File: src/rtl/spi_accel_responder_pkg.sv
`default_nettype none
// ============================================================================
// Module  : accel_spi_pkg
// Purpose : Shared opcodes, register map and state type for the ADXL362-style
//           SPI register interface (responder and initiator both import it).
// Rev     : 1.0  initial release
// ============================================================================
package accel_spi_pkg;

  // Instruction bytes
  localparam logic [7:0] OP_WRITE = 8'h0A;
  localparam logic [7:0] OP_READ  = 8'h0B;

  // Register map (6-bit address space)
  localparam logic [5:0] ADDR_DEVID_AD  = 6'h00;
  localparam logic [5:0] ADDR_DEVID_MST = 6'h01;
  localparam logic [5:0] ADDR_PARTID    = 6'h02;
  localparam logic [5:0] ADDR_XDATA     = 6'h08;
  localparam logic [5:0] ADDR_YDATA     = 6'h09;
  localparam logic [5:0] ADDR_ZDATA     = 6'h0A;
  localparam logic [5:0] ADDR_POWER_CTL = 6'h2D;

  // Transaction phases
  typedef enum logic [2:0] {
    ST_IDLE    = 3'd0,
    ST_CMD     = 3'd1,
    ST_ADDR    = 3'd2,
    ST_DATA_RD = 3'd3,
    ST_DATA_WR = 3'd4,
    ST_IGNORE  = 3'd5
  } state_t;

  // Measurement mode is POWER_CTL[1:0] == 2'b10
  function automatic logic is_measure(input logic [7:0] pwr);
    return (pwr[1:0] == 2'b10);
  endfunction

endpackage
`default_nettype wire

File: src/rtl/spi_accel_responder_if.sv
`default_nettype none
// ============================================================================
// Module  : spi_accel_responder_if
// Purpose : 4-wire SPI bundle (mode 0). master = initiator side,
//           slave = responder side.
// Rev     : 1.0  initial release
// ============================================================================
interface spi_accel_responder_if;
  logic cs;    // active-low chip select
  logic sclk;
  logic mosi;
  logic miso;

  modport master (output cs, output sclk, output mosi, input miso);
  modport slave  (input cs, input sclk, input mosi, output miso);
endinterface
`default_nettype wire

File: src/rtl/spi_accel_responder_pin_sync.sv
`default_nettype none
// ============================================================================
// Module  : spi_pin_sync
// Purpose : Multi-stage synchronizer for cs/sclk/mosi plus edge detection.
//           Chip select only becomes visible once it has been seen high after
//           reset, so a cs held low across reset never yields a falling edge.
// Rev     : 1.0  initial release
// ============================================================================
module spi_pin_sync #(
  parameter int SYNC_STAGES = 2
) (
  input  wire logic clk,
  input  wire logic rst_n,
  input  wire logic i_cs,
  input  wire logic i_sclk,
  input  wire logic i_mosi,
  output logic      o_cs,
  output logic      o_mosi,
  output logic      o_sclk_rise,
  output logic      o_sclk_fall,
  output logic      o_cs_fall,
  output logic      o_cs_rise
);

  logic [SYNC_STAGES-1:0] r_cs_pipe;
  logic [SYNC_STAGES-1:0] r_sclk_pipe;
  logic [SYNC_STAGES-1:0] r_mosi_pipe;
  logic                   r_armed;
  logic                   r_cs_prev;
  logic                   r_sclk_prev;
  logic                   w_cs_lvl;

  // cs reads as deasserted until a synchronized high has been observed
  assign w_cs_lvl = r_cs_pipe[SYNC_STAGES-1] | ~r_armed;

  // Synchronizer chains and previous-level registers for edge detection
  always_ff @(posedge clk or negedge rst_n) begin
    if (!rst_n) begin
      r_cs_pipe   <= '0;
      r_sclk_pipe <= '0;
      r_mosi_pipe <= '0;
      r_armed     <= 1'b0;
      r_cs_prev   <= 1'b1;
      r_sclk_prev <= 1'b0;
    end else begin
      r_cs_pipe   <= {r_cs_pipe[SYNC_STAGES-2:0], i_cs};
      r_sclk_pipe <= {r_sclk_pipe[SYNC_STAGES-2:0], i_sclk};
      r_mosi_pipe <= {r_mosi_pipe[SYNC_STAGES-2:0], i_mosi};
      r_armed     <= r_armed | r_cs_pipe[SYNC_STAGES-1];
      r_cs_prev   <= w_cs_lvl;
      r_sclk_prev <= r_sclk_pipe[SYNC_STAGES-1];
    end
  end

  assign o_cs        = w_cs_lvl;
  assign o_mosi      = r_mosi_pipe[SYNC_STAGES-1];
  assign o_sclk_rise = ~r_sclk_prev &  r_sclk_pipe[SYNC_STAGES-1];
  assign o_sclk_fall =  r_sclk_prev & ~r_sclk_pipe[SYNC_STAGES-1];
  assign o_cs_fall   =  r_cs_prev   & ~w_cs_lvl;
  assign o_cs_rise   = ~r_cs_prev   &  w_cs_lvl;

endmodule
`default_nettype wire

File: src/rtl/spi_accel_responder.sv
`default_nettype none
// ============================================================================
// Module  : spi_accel_responder
// Purpose : Oversampled SPI target emulating the ADXL362 register interface:
//           instruction, address, then data bytes with 6-bit auto-increment.
//           Axis values are snapshotted at cs fall for coherent bursts.
// Rev     : 1.0  initial release
// ============================================================================
module spi_accel_responder
  import accel_spi_pkg::*;
#(
  parameter logic [7:0] DEVID_AD    = 8'hAD,
  parameter logic [7:0] DEVID_MST   = 8'h1D,
  parameter logic [7:0] PARTID      = 8'hF2,
  parameter int         SYNC_STAGES = 2
) (
  input  wire logic              clk,
  input  wire logic              rst_n,
  spi_accel_responder_if.slave   spi,
  input  wire logic [7:0]        i_x_axis,
  input  wire logic [7:0]        i_y_axis,
  input  wire logic [7:0]        i_z_axis,
  output logic [7:0]             o_power_ctl,
  output logic                   o_measure,
  output logic                   o_busy
);

  logic       w_cs, w_mosi, w_sclk_rise, w_sclk_fall, w_cs_fall, w_cs_rise;
  state_t     r_state, w_state_next;
  logic [2:0] r_bit_cnt;
  logic [6:0] r_rx_sh;
  logic [7:0] r_tx_sh;
  logic [5:0] r_addr;
  logic       r_is_read;
  logic [7:0] r_sx, r_sy, r_sz;
  logic [7:0] r_power_ctl;
  logic       r_miso;
  logic       w_active, w_rise_q, w_fall_q, w_byte_done;
  logic [7:0] w_rx_byte;
  logic [5:0] w_rd_addr;
  logic [7:0] w_rd_data;
  logic       w_measure;

  spi_pin_sync #(.SYNC_STAGES(SYNC_STAGES)) u_pin_sync (
    .clk         (clk),
    .rst_n       (rst_n),
    .i_cs        (spi.cs),
    .i_sclk      (spi.sclk),
    .i_mosi      (spi.mosi),
    .o_cs        (w_cs),
    .o_mosi      (w_mosi),
    .o_sclk_rise (w_sclk_rise),
    .o_sclk_fall (w_sclk_fall),
    .o_cs_fall   (w_cs_fall),
    .o_cs_rise   (w_cs_rise)
  );

  // sclk edges count only inside a frame; a cs fall in the same cycle wins
  assign w_active    = ~w_cs & ~w_cs_fall & (r_state != ST_IDLE);
  assign w_rise_q    = w_sclk_rise & w_active;
  assign w_fall_q    = w_sclk_fall & w_active;
  assign w_byte_done = w_rise_q & (r_bit_cnt == 3'd7);
  assign w_rx_byte   = {r_rx_sh, w_mosi};
  assign w_measure   = is_measure(r_power_ctl);

  // Read address: freshly received address in ADDR, else the next burst slot
  assign w_rd_addr = (r_state == ST_ADDR) ? w_rx_byte[5:0] : (r_addr + 6'd1);

  // Register file read mux
  always_comb begin
    w_rd_data = 8'h00;
    case (w_rd_addr)
      ADDR_DEVID_AD:  w_rd_data = DEVID_AD;
      ADDR_DEVID_MST: w_rd_data = DEVID_MST;
      ADDR_PARTID:    w_rd_data = PARTID;
      ADDR_XDATA:     w_rd_data = w_measure ? r_sx : 8'h00;
      ADDR_YDATA:     w_rd_data = w_measure ? r_sy : 8'h00;
      ADDR_ZDATA:     w_rd_data = w_measure ? r_sz : 8'h00;
      ADDR_POWER_CTL: w_rd_data = r_power_ctl;
      default:        w_rd_data = 8'h00;
    endcase
  end

  // State register
  always_ff @(posedge clk or negedge rst_n) begin
    if (!rst_n) r_state <= ST_IDLE;
    else        r_state <= w_state_next;
  end

  // Next-state: cs edges dominate, otherwise advance at byte completion
  always_comb begin
    w_state_next = r_state;
    if (w_cs_rise) begin
      w_state_next = ST_IDLE;
    end else if (w_cs_fall) begin
      w_state_next = ST_CMD;
    end else if (w_byte_done) begin
      case (r_state)
        ST_CMD:  w_state_next = ((w_rx_byte == OP_READ) || (w_rx_byte == OP_WRITE))
                                ? ST_ADDR : ST_IGNORE;
        ST_ADDR: w_state_next = r_is_read ? ST_DATA_RD : ST_DATA_WR;
        default: w_state_next = r_state;
      endcase
    end
  end

  // Datapath: shifting, address/burst handling, POWER_CTL write, miso
  always_ff @(posedge clk or negedge rst_n) begin
    if (!rst_n) begin
      r_bit_cnt   <= 3'd0;
      r_rx_sh     <= 7'd0;
      r_tx_sh     <= 8'd0;
      r_addr      <= 6'd0;
      r_is_read   <= 1'b0;
      r_sx        <= 8'd0;
      r_sy        <= 8'd0;
      r_sz        <= 8'd0;
      r_power_ctl <= 8'd0;
      r_miso      <= 1'b0;
    end else if (w_cs_rise) begin
      r_bit_cnt <= 3'd0;
      r_miso    <= 1'b0;
    end else if (w_cs_fall) begin
      r_sx      <= i_x_axis;
      r_sy      <= i_y_axis;
      r_sz      <= i_z_axis;
      r_bit_cnt <= 3'd0;
      r_miso    <= 1'b0;
    end else begin
      if (w_rise_q) begin
        r_rx_sh   <= w_rx_byte[6:0];
        r_bit_cnt <= r_bit_cnt + 3'd1;
      end
      if (w_byte_done) begin
        case (r_state)
          ST_CMD: r_is_read <= (w_rx_byte == OP_READ);
          ST_ADDR: begin
            r_addr  <= w_rx_byte[5:0];
            r_tx_sh <= w_rd_data;
          end
          ST_DATA_RD: begin
            r_addr  <= r_addr + 6'd1;
            r_tx_sh <= w_rd_data;
          end
          ST_DATA_WR: begin
            if (r_addr == ADDR_POWER_CTL) r_power_ctl <= w_rx_byte;
            r_addr <= r_addr + 6'd1;
          end
          default: ;
        endcase
      end
      if (w_fall_q && (r_state == ST_DATA_RD)) begin
        r_miso  <= r_tx_sh[7];
        r_tx_sh <= {r_tx_sh[6:0], 1'b0};
      end
    end
  end

  assign spi.miso    = r_miso;
  assign o_power_ctl = r_power_ctl;
  assign o_measure   = w_measure;
  assign o_busy      = ~w_cs;

endmodule
`default_nettype wire

File: src/flat_wrapper.sv
// flat-port wrapper written by rule: the top's interface ports become plain ports
module spi_accel_responder_flat import accel_spi_pkg::*;
#(
  parameter logic [7:0] DEVID_AD    = 8'hAD,
  parameter logic [7:0] DEVID_MST   = 8'h1D,
  parameter logic [7:0] PARTID      = 8'hF2,
  parameter int         SYNC_STAGES = 2
)
  (clk, rst_n, i_x_axis, i_y_axis, i_z_axis, o_power_ctl, o_measure, o_busy, spi_cs, spi_sclk, spi_mosi, spi_miso);
  spi_accel_responder_if spi_i ();
  input  wire logic clk;
  input  wire logic rst_n;
  input  wire logic [7:0] i_x_axis;
  input  wire logic [7:0] i_y_axis;
  input  wire logic [7:0] i_z_axis;
  output logic [7:0] o_power_ctl;
  output logic o_measure;
  output logic o_busy;
  input wire logic [$bits(spi_i.cs)-1:0] spi_cs;
  input wire logic [$bits(spi_i.sclk)-1:0] spi_sclk;
  input wire logic [$bits(spi_i.mosi)-1:0] spi_mosi;
  output wire logic [$bits(spi_i.miso)-1:0] spi_miso;
  assign spi_i.cs = spi_cs;
  assign spi_i.sclk = spi_sclk;
  assign spi_i.mosi = spi_mosi;
  assign spi_miso = spi_i.miso;
  spi_accel_responder #(.DEVID_AD(DEVID_AD), .DEVID_MST(DEVID_MST), .PARTID(PARTID), .SYNC_STAGES(SYNC_STAGES)) u_core (.clk(clk), .rst_n(rst_n), .spi(spi_i), .i_x_axis(i_x_axis), .i_y_axis(i_y_axis), .i_z_axis(i_z_axis), .o_power_ctl(o_power_ctl), .o_measure(o_measure), .o_busy(o_busy));
endmodule
File: config.mk
export PLATFORM = asap7
export DESIGN_NAME = spi_accel_responder_flat
export DESIGN_NICKNAME = d
export VERILOG_FILES = /design/src/rtl/spi_accel_responder_pkg.sv /design/src/rtl/spi_accel_responder_if.sv /design/src/rtl/spi_accel_responder_pin_sync.sv /design/src/rtl/spi_accel_responder.sv /design/src/flat_wrapper.sv
export SDC_FILE = /design/constraint.sdc
export NUM_CORES = 1
export LEC_CHECK = 0
export BUFFER_PORTS_ARGS = -buffer_cell BUFx2_ASAP7_75t_R
export CAP_MARGIN = 0
export CORE_UTILIZATION = 60
export CORNER = WC
export CTS_CLUSTER_DIAMETER = 15
export DETAILED_ROUTE_END_ITERATION = 10
export GPL_TIMING_DRIVEN = 0
export PLACE_DENSITY = 0.87
export SETUP_SLACK_MARGIN = 2.0
export SLEW_MARGIN = 40
export SYNTH_ARGS = -nofsm -noshare
export SYNTH_HDL_FRONTEND = slang
export SYNTH_SLANG_ARGS = --single-unit
File: constraint.sdc
# times in ps, capacitances in fF
create_clock -name clk -period 745 [get_ports clk]
set_clock_uncertainty 20 [all_clocks]
set_input_delay 37.25 -clock clk [delete_from_list [all_inputs] [get_ports clk]]
set_output_delay 37.25 -clock clk [all_outputs]
set_load 2 [all_outputs]
* Word-level counts from Yosys, hierarchy flattened
Index checks and enable logic that the tools add are counted.
** Word-level totals
- Register bits after elaboration :: 70
- Input bits :: 29
- Output and inout port bits :: 11
** Cells by class
- Add/subtract/negate cells :: 2
- Eq/ne operators :: 15
- Muxes and demuxes :: 21
- Bitwise operators :: 18
- Reductions and logical operators :: 20
** Operator list (count)
- 8-bit one-hot mux with 7 select lines :: 1
- 8-bit 2-to-1 mux :: 6
- 3-bit 2-to-1 mux :: 8
- 6-bit by 4-bit == test with 1-bit output (second input constant) :: 3
- 8-bit by 4-bit == test with 1-bit output (second input constant) :: 2
- 6-bit == test (second input constant) :: 2
- 6-bit one-hot mux with 2 select lines :: 1
- 4-bit AND reduction :: 3
- 3-bit nonzero test :: 4
- 1-bit AND :: 9
- 1-bit NOT :: 7
- 6-bit by 1-bit adder with 6-bit output (second input constant) :: 1
- 3-bit by 2-bit == test with 1-bit output (second input constant) :: 2
- 3-bit == test (second input constant) :: 2
- 6-bit by 1-bit == test with 1-bit output (second input constant) :: 1
- 6-bit by 2-bit == test with 1-bit output (second input constant) :: 1
- 6-bit zero test :: 1
- 6-bit 2-to-1 mux :: 1
- 3-bit one-hot mux with 2 select lines :: 1
- 2-bit nonzero test :: 3
- 5-bit AND reduction :: 1
- 2-bit AND reduction :: 2
- 4-bit nonzero test :: 1
- 2-bit OR reduction :: 2
- 8 further kinds :: 11

* Longest topological paths before layout
Gate-level depths: netlist of run 1.
- Depth after elaboration :: 12
- Gate-level depth with buffers :: 10
- Depth with buffers taken out :: 7

* Cells and area by module
From an unflattened synthesis of run 1, not the netlist that was laid out.
** Unflattened totals
- Cells, all modules :: 389
- Area total of the unflattened synthesis :: 57.081 µm²
** Modules (own cells, without submodules)
- spi_accel_responder :: times used 1, cells each 366, area an instance 52.386 µm², seq. area each 23.124 µm²
- spi_pin_sync :: times used 1, cells each 23, area an instance 4.695 µm², seq. area each 3.412 µm²

* Worst setup path before layout of run 1
No wires, ideal clock.
- Path kind :: register to register
- Start :: reg u_core.r_addr[1]
- End :: reg u_core.r_tx_sh[7]
- Setup time :: 39.9 ps
- Arrival :: 478.0 ps
- Required time :: 685.1 ps
- Setup slack :: 207.1 ps
- Stages on the path, launching flop included :: 9
- Buffers on the path :: 1
- Clock period less this slack :: 537.9 ps
- Cell sequence :: DFFASRHQNx1 -> OR5x1 -> XNOR2x1 -> OAI21x1 -> OR4x1 -> BUFx6f -> OA21x2 -> OA211x2 -> OAI22x1
** On the way
- Cells in the longest elaborated chain, start to end :: 7
** Ends and longest elaborated chain
- start, declared :: line spi_accel_responder.sv:33 : logic [5:0] r_addr;
- start signal, assigned :: line spi_accel_responder.sv:138 : r_addr <= w_rx_byte[5:0];
- start signal, assigned :: line spi_accel_responder.sv:142 : r_addr <= r_addr + 6'd1;
- start signal, assigned :: line spi_accel_responder.sv:147 : r_addr <= r_addr + 6'd1;
- 6-bit by 1-bit adder with 6-bit output * :: line spi_accel_responder.sv:67 : assign w_rd_addr = (r_state == ST_ADDR) ? w_rx_byte[5:0] : (r_addr + 6'd1);
- 6-bit 2-to-1 mux * :: line spi_accel_responder.sv:67
- 6-bit == test, or another cell as far along :: line spi_accel_responder.sv:72 : case (w_rd_addr)
- 8-bit one-hot mux with 7 select lines * :: line spi_accel_responder.sv:72
- 8-bit 2-to-1 mux * :: line spi_accel_responder.sv:135 : case (r_state)
- 8-bit 2-to-1 mux * :: line spi_accel_responder.sv:134 : if (w_byte_done) begin
- 8-bit 2-to-1 mux * :: line spi_accel_responder.sv:152 : if (w_fall_q && (r_state == ST_DATA_RD)) begin
- end signal, assigned :: line spi_accel_responder.sv:139 : r_tx_sh <= w_rd_data;
- end signal, assigned :: line spi_accel_responder.sv:143 : r_tx_sh <= w_rd_data;
- end signal, assigned :: line spi_accel_responder.sv:154 : r_tx_sh <= {r_tx_sh[6:0], 1'b0};
- end, declared :: line spi_accel_responder.sv:32 : logic [7:0] r_tx_sh;
Every way passes the cells marked *; elsewhere a longest branch is shown, timed or not. The select of a mux whose other input is x is not followed.
A chain may end at the register's enable or synchronous reset.

* Worst setup path after layout of run 1
Same ends and word-level chain as after synthesis.

==> results of run 1 <==
[flip-flops by register name, summed over array words and instances, names as in the netlist]
signal	count
u_core.u_pin_sync.r_sclk_pipe	2
u_core.r_bit_cnt	3
u_core.r_is_read	1
u_core.r_addr	6
u_core.u_pin_sync.r_armed	1
u_core.r_sz	8
u_core.u_pin_sync.r_mosi_pipe	2
u_core.u_pin_sync.r_cs_pipe	2
u_core.spi.miso	1
u_core.r_sx	8
u_core.r_state	3
u_core.r_rx_sh	7
u_core.o_power_ctl	8
u_core.u_pin_sync.r_cs_prev	1
u_core.r_sy	8
u_core.u_pin_sync.r_sclk_prev	1
u_core.r_tx_sh	8
[worst paths after layout]
kind / slack (ps) / from / endpoint
max: 163 / u_core.r_addr[1] / u_core.r_tx_sh[7]
min: 13 / spi_mosi / u_core.u_pin_sync.r_mosi_pipe[0]
max reg2reg: 163 / u_core.r_addr[1] / u_core.r_tx_sh[7]
min reg2reg: 47 / u_core.u_pin_sync.r_mosi_pipe[0] / u_core.u_pin_sync.r_mosi_pipe[1]
max in group asynchronous: 557 / rst_n / u_core.u_pin_sync.r_cs_prev
min in group asynchronous: 18 / rst_n / u_core.o_power_ctl[5]
[where the power goes]
| part | internal [mW] | total [mW] | switching (mW) |
|---|---|---|---|
| Sequential | 0.0712 | 0.0794 | 0.00806 |
| Combinational | 0.0193 | 0.0388 | 0.0189 |
| Clock | 0.0232 | 0.0557 | 0.0325 |
| Total | 0.114 | 0.174 | 0.0594 |
[critical path, delay by kind of cell, from the launching register on]
family | cells | cell delay (ps)
and+or+nand+nor | 2 | 163
buffers and inverters | 1 | 36
DFF | 1 | 142
AOI/OAI and AO/OA | 4 | 162
xor gates and xnor gates | 1 | 25
[through the flow]
| step | hold slack, ps | total power, mW | instance area [µm²] | setup WS, ps | std cells |
|---|---|---|---|---|---|
| floorplan | -25.6 | 0.101 | 60.1 | 207 | 466 |
| global placement | 23.9 | 0.108 | 65.0 | 185 | 575 |
| detailed placement | 24.1 | 0.109 | 65.6 | 180 | 577 |
| CTS | 9.39 | 0.171 | 73.5 | 168 | 680 |
| global route | 4.78 | 0.179 | 74.0 | 156 | 684 |
| finish | 13.1 | 0.174 | 74.0 | 163 | 684 |
[cells by family (layout without fill, tap and decap cells)]
family | count (synthesis) | in the layout | synth area share, %
simple gates | 153 | 153 | 24.7
other cells | 1 | 70 | 0.0766
xor+xnor | 5 | 5 | 1.43
compound gates | 106 | 106 | 20.5
flops | 70 | 70 | 46.5
buf+inv | 62 | 210 | 6.87
[cells in the final DEF (no fill, tap or decap), drive strengths merged, types with 16 or more instances in the layout]
cell type	n
OR4	16
DFFASRHQN	70
AO21	42
INV	43
TIEHI	70
NOR2	38
OR3	19
BUF	167
NAND2	39
OA21	25
[area by class of cell]
class | instances | area (µm²) | area share, %
Multi-Input combinational cell | 264 | 26.6 | 36.0
Sequential cell | 70 | 26.5 | 35.9
Timing Repair Buffer | 132 | 10.2 | 13.9
Tie cell | 70 | 3.06 | 4.14
Buffer | 23 | 2.13 | 2.88
Tap cell | 70 | 2.04 | 2.76
Inverter | 39 | 1.79 | 2.42
Clock buffer | 12 | 1.21 | 1.64
Clock inverter | 4 | 0.335 | 0.453
[layer usage]
metal,GRT usage [%],vias to the layer above
M1,-,1715
M3,28.5,426
M5,3.00,0
M7,0,-
M2,26.6,2537
M4,2.81,47
M6,0,0
[timing repair]
item,4_1_cts,5_1_grt
endpoints found under the hold margin,97,3
setup buffers,0,0
gates resized for setup,0,0
setup endpoints to repair,0,0
hold buffers,87,2
==> impl_metrics.csv, run 1 <==
group,metric,value,unit
cts,clock-sinks,70,
detailed_routing,final_antenna_net_count,0,
critical_path,arrival,629,ps
critical_path,cp_slowest_cell,"DFFASRHQNx1",
critical_path,r2r_cells,8,
critical_path,start_kind,"flip-flop",
floorplan,die_w,11.8,µm
cts,root_buffer,"BUFx2",
floorplan,core_region_area,91.9,µm²
floorplan,start_util,62.2,%
cts,cts.clk_slew.worst_paths,59,ps
flow_run,maxCapViolCount,0,
final_layout,diodes,0,
critical_path,cpPeakStageDelay,142,ps
detailed_routing,m3_length,759,µm
final_layout,drive_gt1_share,38.3,%
pwr,p_leak,812,nW
worst_hold_path,whs_path_depth,5,
timing,rsz0062_at_grt,"false",
logic_synthesis,syn_area,57.1,µm²
detailed_routing,wl_m4,184,µm
logic_synthesis,synth-seq-area-share,46.5,%
pwr,p_per_area,2350,mW/mm²
logic_synthesis,ys_seq_elements,70,
detailed_routing,routed_wl,1.39,mm
timing,fmax,1.72,GHz
floorplan,rows,35,
placed_design,dp_hpwl,880,µm
cts,cts_tree,"done",
logic_synthesis,ys_types,39,
timing,relSlewSlack,58.9,%
timing,slew_viol_final,0,
cts,insertion_delay,99,ps
worst_hold_path,hold_path_class,"in2reg",
logic_synthesis,yosys_warnings,1,
detailed_routing,drc,0,
floorplan,die_y,11.8,µm
timing,fin_crit,582,ps
critical_path,cp_max_fo,9,
detailed_routing,m2_length,409,µm
timing,finalSetupTns,0,ps
critical_path,path_cells,"OR5x1, XNOR2x1, OAI21x1, OR4x1, BUFx6f, OA21x2, OA211x2, OAI22x1",
cts,max-clock-path-buffers,2,
detailed_routing,post_drt_wl_per_cell,2.03,µm
logic_synthesis,yosysMostFrequentCell,"DFFASRHQNx1",
critical_path,cp.required,792,ps
logic_synthesis,synthTopCellsByArea,"DFFASRHQNx1 46%, AO21x1 6.4%, NAND2x1 6.0%, NOR2x1 5.8%, OA21x2 4.5%",
detailed_routing,vias,4725,
logic_synthesis,syn_area_per_cell,0.144,µm²
grt,grt_pass1_vias,4520,
pwr,vdd_drop_max,0.00126,V
logic_synthesis,synthCells,397,
run_status,status,"complete, no violations",
floorplan,pin_count,40,
logic_synthesis,async_reset_ff_share,100,%
cts,h-tree-depth,3,
detailed_routing,via_per_inst,6.91,
detailed_routing,drt_first_pass_iters,4,
floorplan,die_area,138,µm²
final_layout,fin_nets,638,
grt,gr-total-overflow,0,
detailed_routing,top_layer_used,"M5",
final_layout,final_util,80.5,%
grt,grt_pass1_wl,2.19,mm
timing,tightest_slew,131,ps
logic_synthesis,synth_top_flop_cell,"DFFASRHQNx1",
final_layout,fill_cells,423,
cts,numCtsBuffers,9,
critical_path,critical_path_class,"reg2reg",
timing,hold_viol,0,
timing,period_share,78.2,%
placed_design,port_buffers,39,
detailed_routing,drt_iter0_markers,127,
timing,finalSetupViolations,0,
logic_synthesis,yosys.area.top_type_share,46.5,%
grt,gr-usage-all-layers,12.6,%
placed_design,gp_congestion,0.588,
logic_synthesis,yosysTopAreaCell,"DFFASRHQNx1",
logic_synthesis,synth_common_cells,"70 x DFFASRHQNx1, 42 x AO21x1, 39 x NAND2x1",
final_layout,syn2layout_area_growth,29.5,%
critical_path,end_kind,"flip-flop",
grt,grt_max_degree,29,
Power figures use the tool's default switching activity.
==> run 2, diff against run 1 <==
--- a/config.mk
+++ b/config.mk
@@ -5,14 +5,15 @@
 export SDC_FILE = /design/constraint.sdc
 export NUM_CORES = 1
 export LEC_CHECK = 0
+export ABC_AREA = 1
 export BUFFER_PORTS_ARGS = -buffer_cell BUFx2_ASAP7_75t_R
 export CAP_MARGIN = 0
-export CORE_UTILIZATION = 60
+export CORE_UTILIZATION = 55
 export CORNER = WC
 export CTS_CLUSTER_DIAMETER = 15
 export DETAILED_ROUTE_END_ITERATION = 10
 export GPL_TIMING_DRIVEN = 0
-export PLACE_DENSITY = 0.87
+export PLACE_DENSITY = 0.84
 export SETUP_SLACK_MARGIN = 2.0
 export SLEW_MARGIN = 40
 export SYNTH_ARGS = -nofsm -noshare
==> constraint.sdc (replaced) <==
# times in ps, capacitances in fF
create_clock -name clk -period 480 [get_ports clk]
set_clock_uncertainty 20 [all_clocks]
set_input_delay 24 -clock clk [delete_from_list [all_inputs] [get_ports clk]]
set_output_delay 24 -clock clk [all_outputs]
set_load 2 [all_outputs]
==> impl_metrics.csv, run 2 <==
group,metric,value,unit
run_status,status,"finished with violations",
run_status,failed_checks,"negative setup slack",
detailed_routing,drt_first_pass_iters,4,
floorplan,die_area,163,µm²
timing,rsz0062_at_grt,"true",
grt,m3_usage,27.4,%
final_layout,multi_input_area,34.1,µm²
placed_design,place_inst,670,
pwr,vdd_drop_max,0.00182,V
cts,root_buffer,"BUFx4",
cts,h-tree-depth,3,
cts,insertion_delay,94,ps
critical_path,r2r_end,"u_core.r_tx_sh[5]",
critical_path,reg2reg_from,"u_core.r_addr[1]",
logic_synthesis,yosys_warnings,1,
floorplan,rows,39,
floorplan,pin_count,40,
placed_design,pre_cts_ws,-115,ps
pwr,p_leak,1100,nW
critical_path,r2r_cells,11,
timing,timing.final.ws_setup,-73.0,ps
logic_synthesis,async_reset_ff_share,100,%
timing,relSlewSlack,65.9,%
floorplan,start_util,56.7,%
critical_path,cp_slowest_cell,"DFFASRHQNx1",
logic_synthesis,syn_area_per_cell,0.132,µm²
cts,cts.clk_slew.worst_paths,37,ps
cts,max-clock-path-buffers,2,
detailed_routing,via_per_inst,6.79,
critical_path,cp.depth,11,
grt,grt_max_degree,32,
logic_synthesis,synthTopCellsByArea,"DFFASRHQNx1 42%, NOR2x1 10%, NAND3x1 7.5%, AO21x1 7.4%, NAND2x1 5.8%",
final_layout,diodes,0,
final_layout,final_cell_mix,"168 x BUFx2, 76 x INVx1, 70 x DFFASRHQNx1, 70 x TIEHIx1, 59 x NOR2x1",
detailed_routing,post_drt_wl_per_cell,2.22,µm
logic_synthesis,synthCells,482,
final_layout,fill_cells,376,
floorplan,die_w,12.8,µm
final_layout,fin_nets,775,
grt,gr-usage-all-layers,12.1,%
logic_synthesis,yosysTopAreaCell,"DFFASRHQNx1",
cts,clock-sinks,70,
final_layout,syn2layout_area_growth,39.0,%
timing,slew_viol_final,0,
detailed_routing,drc,0,
grt,grt_use_m2,24.8,%
final_layout,final_util,78.8,%
flow_run,maxCapViolCount,0,
final_layout,final_common_cell,"BUFx2",
logic_synthesis,ys_types,28,
logic_synthesis,synth-seq-area-share,41.6,%
placed_design,port_buffers,39,
detailed_routing,final_antenna_net_count,0,
critical_path,cp.required,525,ps
critical_path,cpPeakStageDelay,119,ps
cts,numCtsBuffers,9,
logic_synthesis,synth_top_flop_cell,"DFFASRHQNx1",
timing,fmax,1.81,GHz
logic_synthesis,yosysMostFrequentCell,"INVx1",
grt,grt_pass1_wl,2.51,mm
grt,grt-busiest-layer,"M3",
critical_path,critical_path_class,"reg2reg",
timing,hold_viol,0,
pwr,p_per_area,3270,mW/mm²
worst_hold_path,hold_path_class,"in2async",
detailed_routing,routed_wl,1.84,mm
critical_path,arrival,598,ps
critical_path,path_cells,"NOR2x2, NAND3x2, NOR2x1, OAI21x1, NAND3x2, BUFx2, NOR3x1, NOR2x1, NAND2x1, OAI21x1, NAND2x1",
grt,gr-usage-m4,3.50,%
grt,grt_pass1_vias,5051,
detailed_routing,drt_iter0_markers,158,
logic_synthesis,synth_common_cells,"82 x INVx1, 74 x NOR2x1, 70 x DFFASRHQNx1",
timing,tightest_slew,109,ps
critical_path,end_kind,"flip-flop",
placed_design,gp_congestion,0.571,
logic_synthesis,yosys.area.top_type_share,41.6,%
placed_design,dp_hpwl,908,µm
floorplan,die_y,12.8,µm
critical_path,cp_num_buf_inv,1,
critical_path,worst-r2r-setup-slack,-73,ps
timing,fin_crit,553,ps
final_layout,drive_gt1_share,38.7,%
final_layout,fin_cells,829,
critical_path,cp_max_fo,7,
pwr,power,0.290,mW
logic_synthesis,ys_seq_elements,70,
timing,period_share,115,%
logic_synthesis,syn_area,63.8,µm²
detailed_routing,vias,5629,
final_layout,register_area,26.5,µm²
timing,finalSetupViolations,17,
grt,gr-total-overflow,0,
critical_path,start_kind,"flip-flop",
critical_path,timing.critical_path.max_delay_family,"simple AND/OR/NAND/NOR gates",
cts,cts_tree,"done",
floorplan,core_region_area,113,µm²
==> run 2: through the flow <==
| step | hold slack [ps] | instance area (µm²) | TNS [ps] |
|---|---|---|---|
| finish | 5.52 | 88.7 | -655 |
| global route | 5.60 | 88.7 | -878 |
| CTS | 3.11 | 86.5 | -517 |
| detailed placement | 7.44 | 73.3 | -1576 |
| global placement | 10.8 | 72.6 | -1436 |
| floorplan | -38.8 | 67.5 | -657 |
==> run 2: kinds of logic after synthesis <==
| family | Yosys count | share of synthesized area (%) |
|---|---|---|
| AO/OA/AOI/OAI | 88 | 13.5 |
| flip-flops | 70 | 41.6 |
| AND/OR/NAND/NOR | 218 | 35.6 |
| buffers and inverters | 101 | 8.20 |
| other | 1 | 0.0686 |
| XOR/XNOR | 4 | 1.01 |
==> run 2: worst max-delay path by stage <==
stage | from | endpoint | slack [ps]
after floorplan | u_core.r_state[2] | u_core.r_tx_sh[2] | -62
after global placement | u_core.r_state[2] | u_core.r_tx_sh[5] | -105
after detailed placement | u_core.r_state[2] | u_core.r_tx_sh[5] | -115
after CTS | u_core.r_state[1] | u_core.r_tx_sh[1] | -48
after global routing | u_core.r_state[0] | u_core.r_tx_sh[5] | -85
final | u_core.r_addr[1] | u_core.r_tx_sh[5] | -73
==> run 2: worst reg2reg max path: stages (launching register included) <==
cell         delay, ps
DFFASRHQNx1        119
NOR2x2              57
NAND3x2             47
NOR2x1              31
OAI21x1             44
NAND3x2             43
BUFx2               50
NOR3x1              24
NOR2x1              26
NAND2x1             27
OAI21x1             19
NAND2x1             18
==> run 2: layer usage <==
metal | part of all wire [%] | routed length [µm]
M7 | 0.16 | 3
M6 | 0 | 0
M5 | 5.4 | 100
M4 | 14 | 248
M3 | 53 | 980
M2 | 27 | 503
==> run 2: cell type report <==
class | instances | area share [%]
Multi-Input combinational cell | 312 | 38.5
Sequential cell | 70 | 29.9
Timing Repair Buffer | 183 | 17.1
Inverter | 86 | 4.52
Tie cell | 70 | 3.45
Tap cell | 78 | 2.56
Clock buffer | 13 | 1.96
Buffer | 14 | 1.71
Clock inverter | 3 | 0.280
==> run 2: power by group <==
part	internal [mW]	switching [mW]	leakage, nW
registers	0.104	0.00876	147
clock network	0.0560	0.0514	35.7
logic	0.0324	0.0361	920
total	0.193	0.0962	1100
==> run 2: what timing repair did <==
item,CTS,global route
hold buffers,88,0
pin swaps,26,15
gates resized for setup,31,19
cloned,3,1
endpoints found under the setup margin,34,35
setup buffers,39,13
endpoints found under the hold margin,97,0
==> run 3, diff against run 2 <==
==> constraint.sdc (replaced) <==
# times in ps, capacitances in fF
create_clock -name clk -period 495 [get_ports clk]
set_clock_uncertainty 20 [all_clocks]
set_input_delay 24.75 -clock clk [delete_from_list [all_inputs] [get_ports clk]]
set_output_delay 24.75 -clock clk [all_outputs]
set_load 2 [all_outputs]
==> impl_metrics.csv, run 3 (synthesized netlist as in run 2, its figures left out) <==
group,metric,value,unit
critical_path,cp.required,538,ps
pwr,vdd_drop_max,0.00181,V
flow_run,maxCapViolCount,0,
final_layout,final_common_cell,"BUFx2",
critical_path,worst-r2r-setup-slack,-45,ps
timing,fmax,1.85,GHz
grt,grt_pass1_wl,2.40,mm
pwr,p_int,0.177,mW
pwr,seqPwrFrac,41.3,%
cts,root_buffer,"BUFx4",
placed_design,gp_congestion,0.568,
detailed_routing,via_per_inst,6.32,
timing,timing.final.ws_setup,-44.6,ps
pwr,p_leak,1030,nW
final_layout,drive_gt1_share,36.3,%
pwr,pwr-share-clk,34.5,%
timing,finalSetupViolations,10,
critical_path,r2r_end,"u_core.r_tx_sh[0]",
detailed_routing,vias,5158,
final_layout,diodes,0,
detailed_routing,top_layer_used,"M7",
placed_design,dp_hpwl,878,µm
floorplan,die_area,163,µm²
cts,cts_tree,"done",
floorplan,rows,39,
run_status,status,"finished with violations",
timing,rsz0062_at_grt,"true",
critical_path,end_kind,"flip-flop",
critical_path,arrival,583,ps
detailed_routing,m2_length,469,µm
floorplan,die_y,12.8,µm
cts,insertion_delay,94,ps
detailed_routing,wl_m4,162,µm
detailed_routing,final_antenna_net_count,0,
cts,h-tree-depth,3,
cts,clock-sinks,70,
timing,relSlewSlack,67.5,%
floorplan,die_w,12.8,µm
floorplan,core_region_area,113,µm²
critical_path,critical_path_class,"reg2reg",
critical_path,r2r_cells,10,
final_layout,final_cell_mix,"163 x BUFx2, 77 x INVx1, 70 x DFFASRHQNx1, 70 x TIEHIx1, 63 x NOR2x1",
grt,gr-total-overflow,0,
run_status,failed_checks,"negative setup slack",
floorplan,start_util,56.7,%
detailed_routing,drt_iter0_markers,76,
detailed_routing,drt_first_pass_iters,4,
grt,gr-usage-all-layers,11.5,%
critical_path,cp-endpoint,"u_core.r_tx_sh[0]",
floorplan,pin_count,40,
grt,grt_pass1_vias,4909,
pwr,p_per_area,3080,mW/mm²
detailed_routing,post_drt_wl_per_cell,1.82,µm
critical_path,cp_max_fo,8,
timing,fin_crit,540,ps
timing,slew_viol_final,0,
pwr,p_sw,0.0872,mW
timing,period_share,109,%
grt,grt_max_degree,32,
pwr,power_frac_comb,24.2,%
critical_path,reg2reg_from,"u_core.r_state[1]",
cts,max-clock-path-buffers,2,
timing,tightest_slew,104,ps
timing,holdWs,7.60,ps
detailed_routing,m3_length,807,µm
detailed_routing,drc,0,
critical_path,startpoint,"u_core.r_state[1]",
detailed_routing,routed_wl,1.49,mm
timing,finalSetupTns,-329,ps
final_layout,fin_nets,762,
placed_design,port_buffers,39,
critical_path,start_kind,"flip-flop",
worst_hold_path,hold_path_class,"in2async",
cts,cts.clk_slew.worst_paths,35,ps
final_layout,syn2layout_area_growth,35.0,%
pwr,swShare,32.9,%
timing,hold_viol,0,
cts,numCtsBuffers,9,
==> run 3: cell types whose count changed in the layout (fill, tap and decap cells not counted), sizes merged <==
cell	change
INV	-1
BUF	-11
NAND2	-1
==> run 3: cell type report <==
class	instances	area (µm²)
tap	78	2.27
clock buffer	14	1.55
buffer	14	1.52
sequential	70	26.5
timing repair buffer	171	13.7
inverter	86	3.97
fill	391	26.4
tie	70	3.06
clock inverter	2	0.160
multi-input combinational	311	33.4
==> run 3: repair_timing <==
action	in CTS	in global routing
resized for setup	13	13
hold buffers	88	0
setup buffers	33	8
cloned	2	0
endpoints found under the setup margin	24	35
hold endpoints to repair	97	0
pin swaps	18	8
==> run 3: how the worst min path moves through the flow <==
| stage | end | depth (start not counted) | slack [ps] | startpoint |
|---|---|---|---|---|
| after floorplan | u_core.u_pin_sync.r_cs_prev | 0 | -38 | rst_n |
| after global placement | u_core.u_pin_sync.r_cs_pipe[0] | 1 | 12 | spi_cs |
| after detailed placement | u_core.o_power_ctl[5] | 1 | 8 | rst_n |
| after CTS | u_core.r_rx_sh[5] | 5 | 6 | rst_n |
| after global routing | u_core.o_power_ctl[5] | 5 | 6 | rst_n |
| final | u_core.r_rx_sh[5] | 5 | 8 | rst_n |
==> run 3: power groups by stage <==
| stage | Clock (mW) | Sequential, mW | Combinational, mW |
|---|---|---|---|
| finish | 0.0914 | 0.109 | 0.0640 |
| global route | 0.0950 | 0.110 | 0.0671 |
| CTS | 0.0902 | 0.109 | 0.0606 |
| detailed placement | 0 | 0.112 | 0.0439 |
| global placement | 0 | 0.112 | 0.0417 |
| floorplan | 0 | 0.111 | 0.0333 |
==> run 3: metal layers <==
metal | vias to the layer above | track usage (%)
M2 | 2760 | 25.0
M1 | 1949 | -
M5 | 4 | 3.39
M6 | 2 | 0
M4 | 45 | 2.19
M3 | 398 | 25.1
M7 | - | 0
==> run 3: worst max-delay path, stage by stage, from the launching register on <==
cell	delay (ps)
DFFASRHQNx1	112
INVx2	33
NAND3x2	51
NOR2x1	39
AOI21x1	53
NAND3x2	41
NOR2x2	56
NAND3x1	27
NAND2x1	28
NOR2x1	23
OAI21x1	20
==> run 3: per-stage QoR <==
step / cell area (µm²) / util [%] / std cells / setup WS (ps) / total power, mW
floorplan: 67.5 / - / 551 / -47.1 / 0.144
global placement: 72.6 / 64.5 / 668 / -90.9 / 0.154
detailed placement: 73.3 / 65.1 / 670 / -96.4 / 0.156
CTS: 85.1 / 75.6 / 809 / -39.2 / 0.260
global route: 86.1 / 76.5 / 816 / -62.9 / 0.272
finish: 86.1 / 76.5 / 816 / -44.6 / 0.265
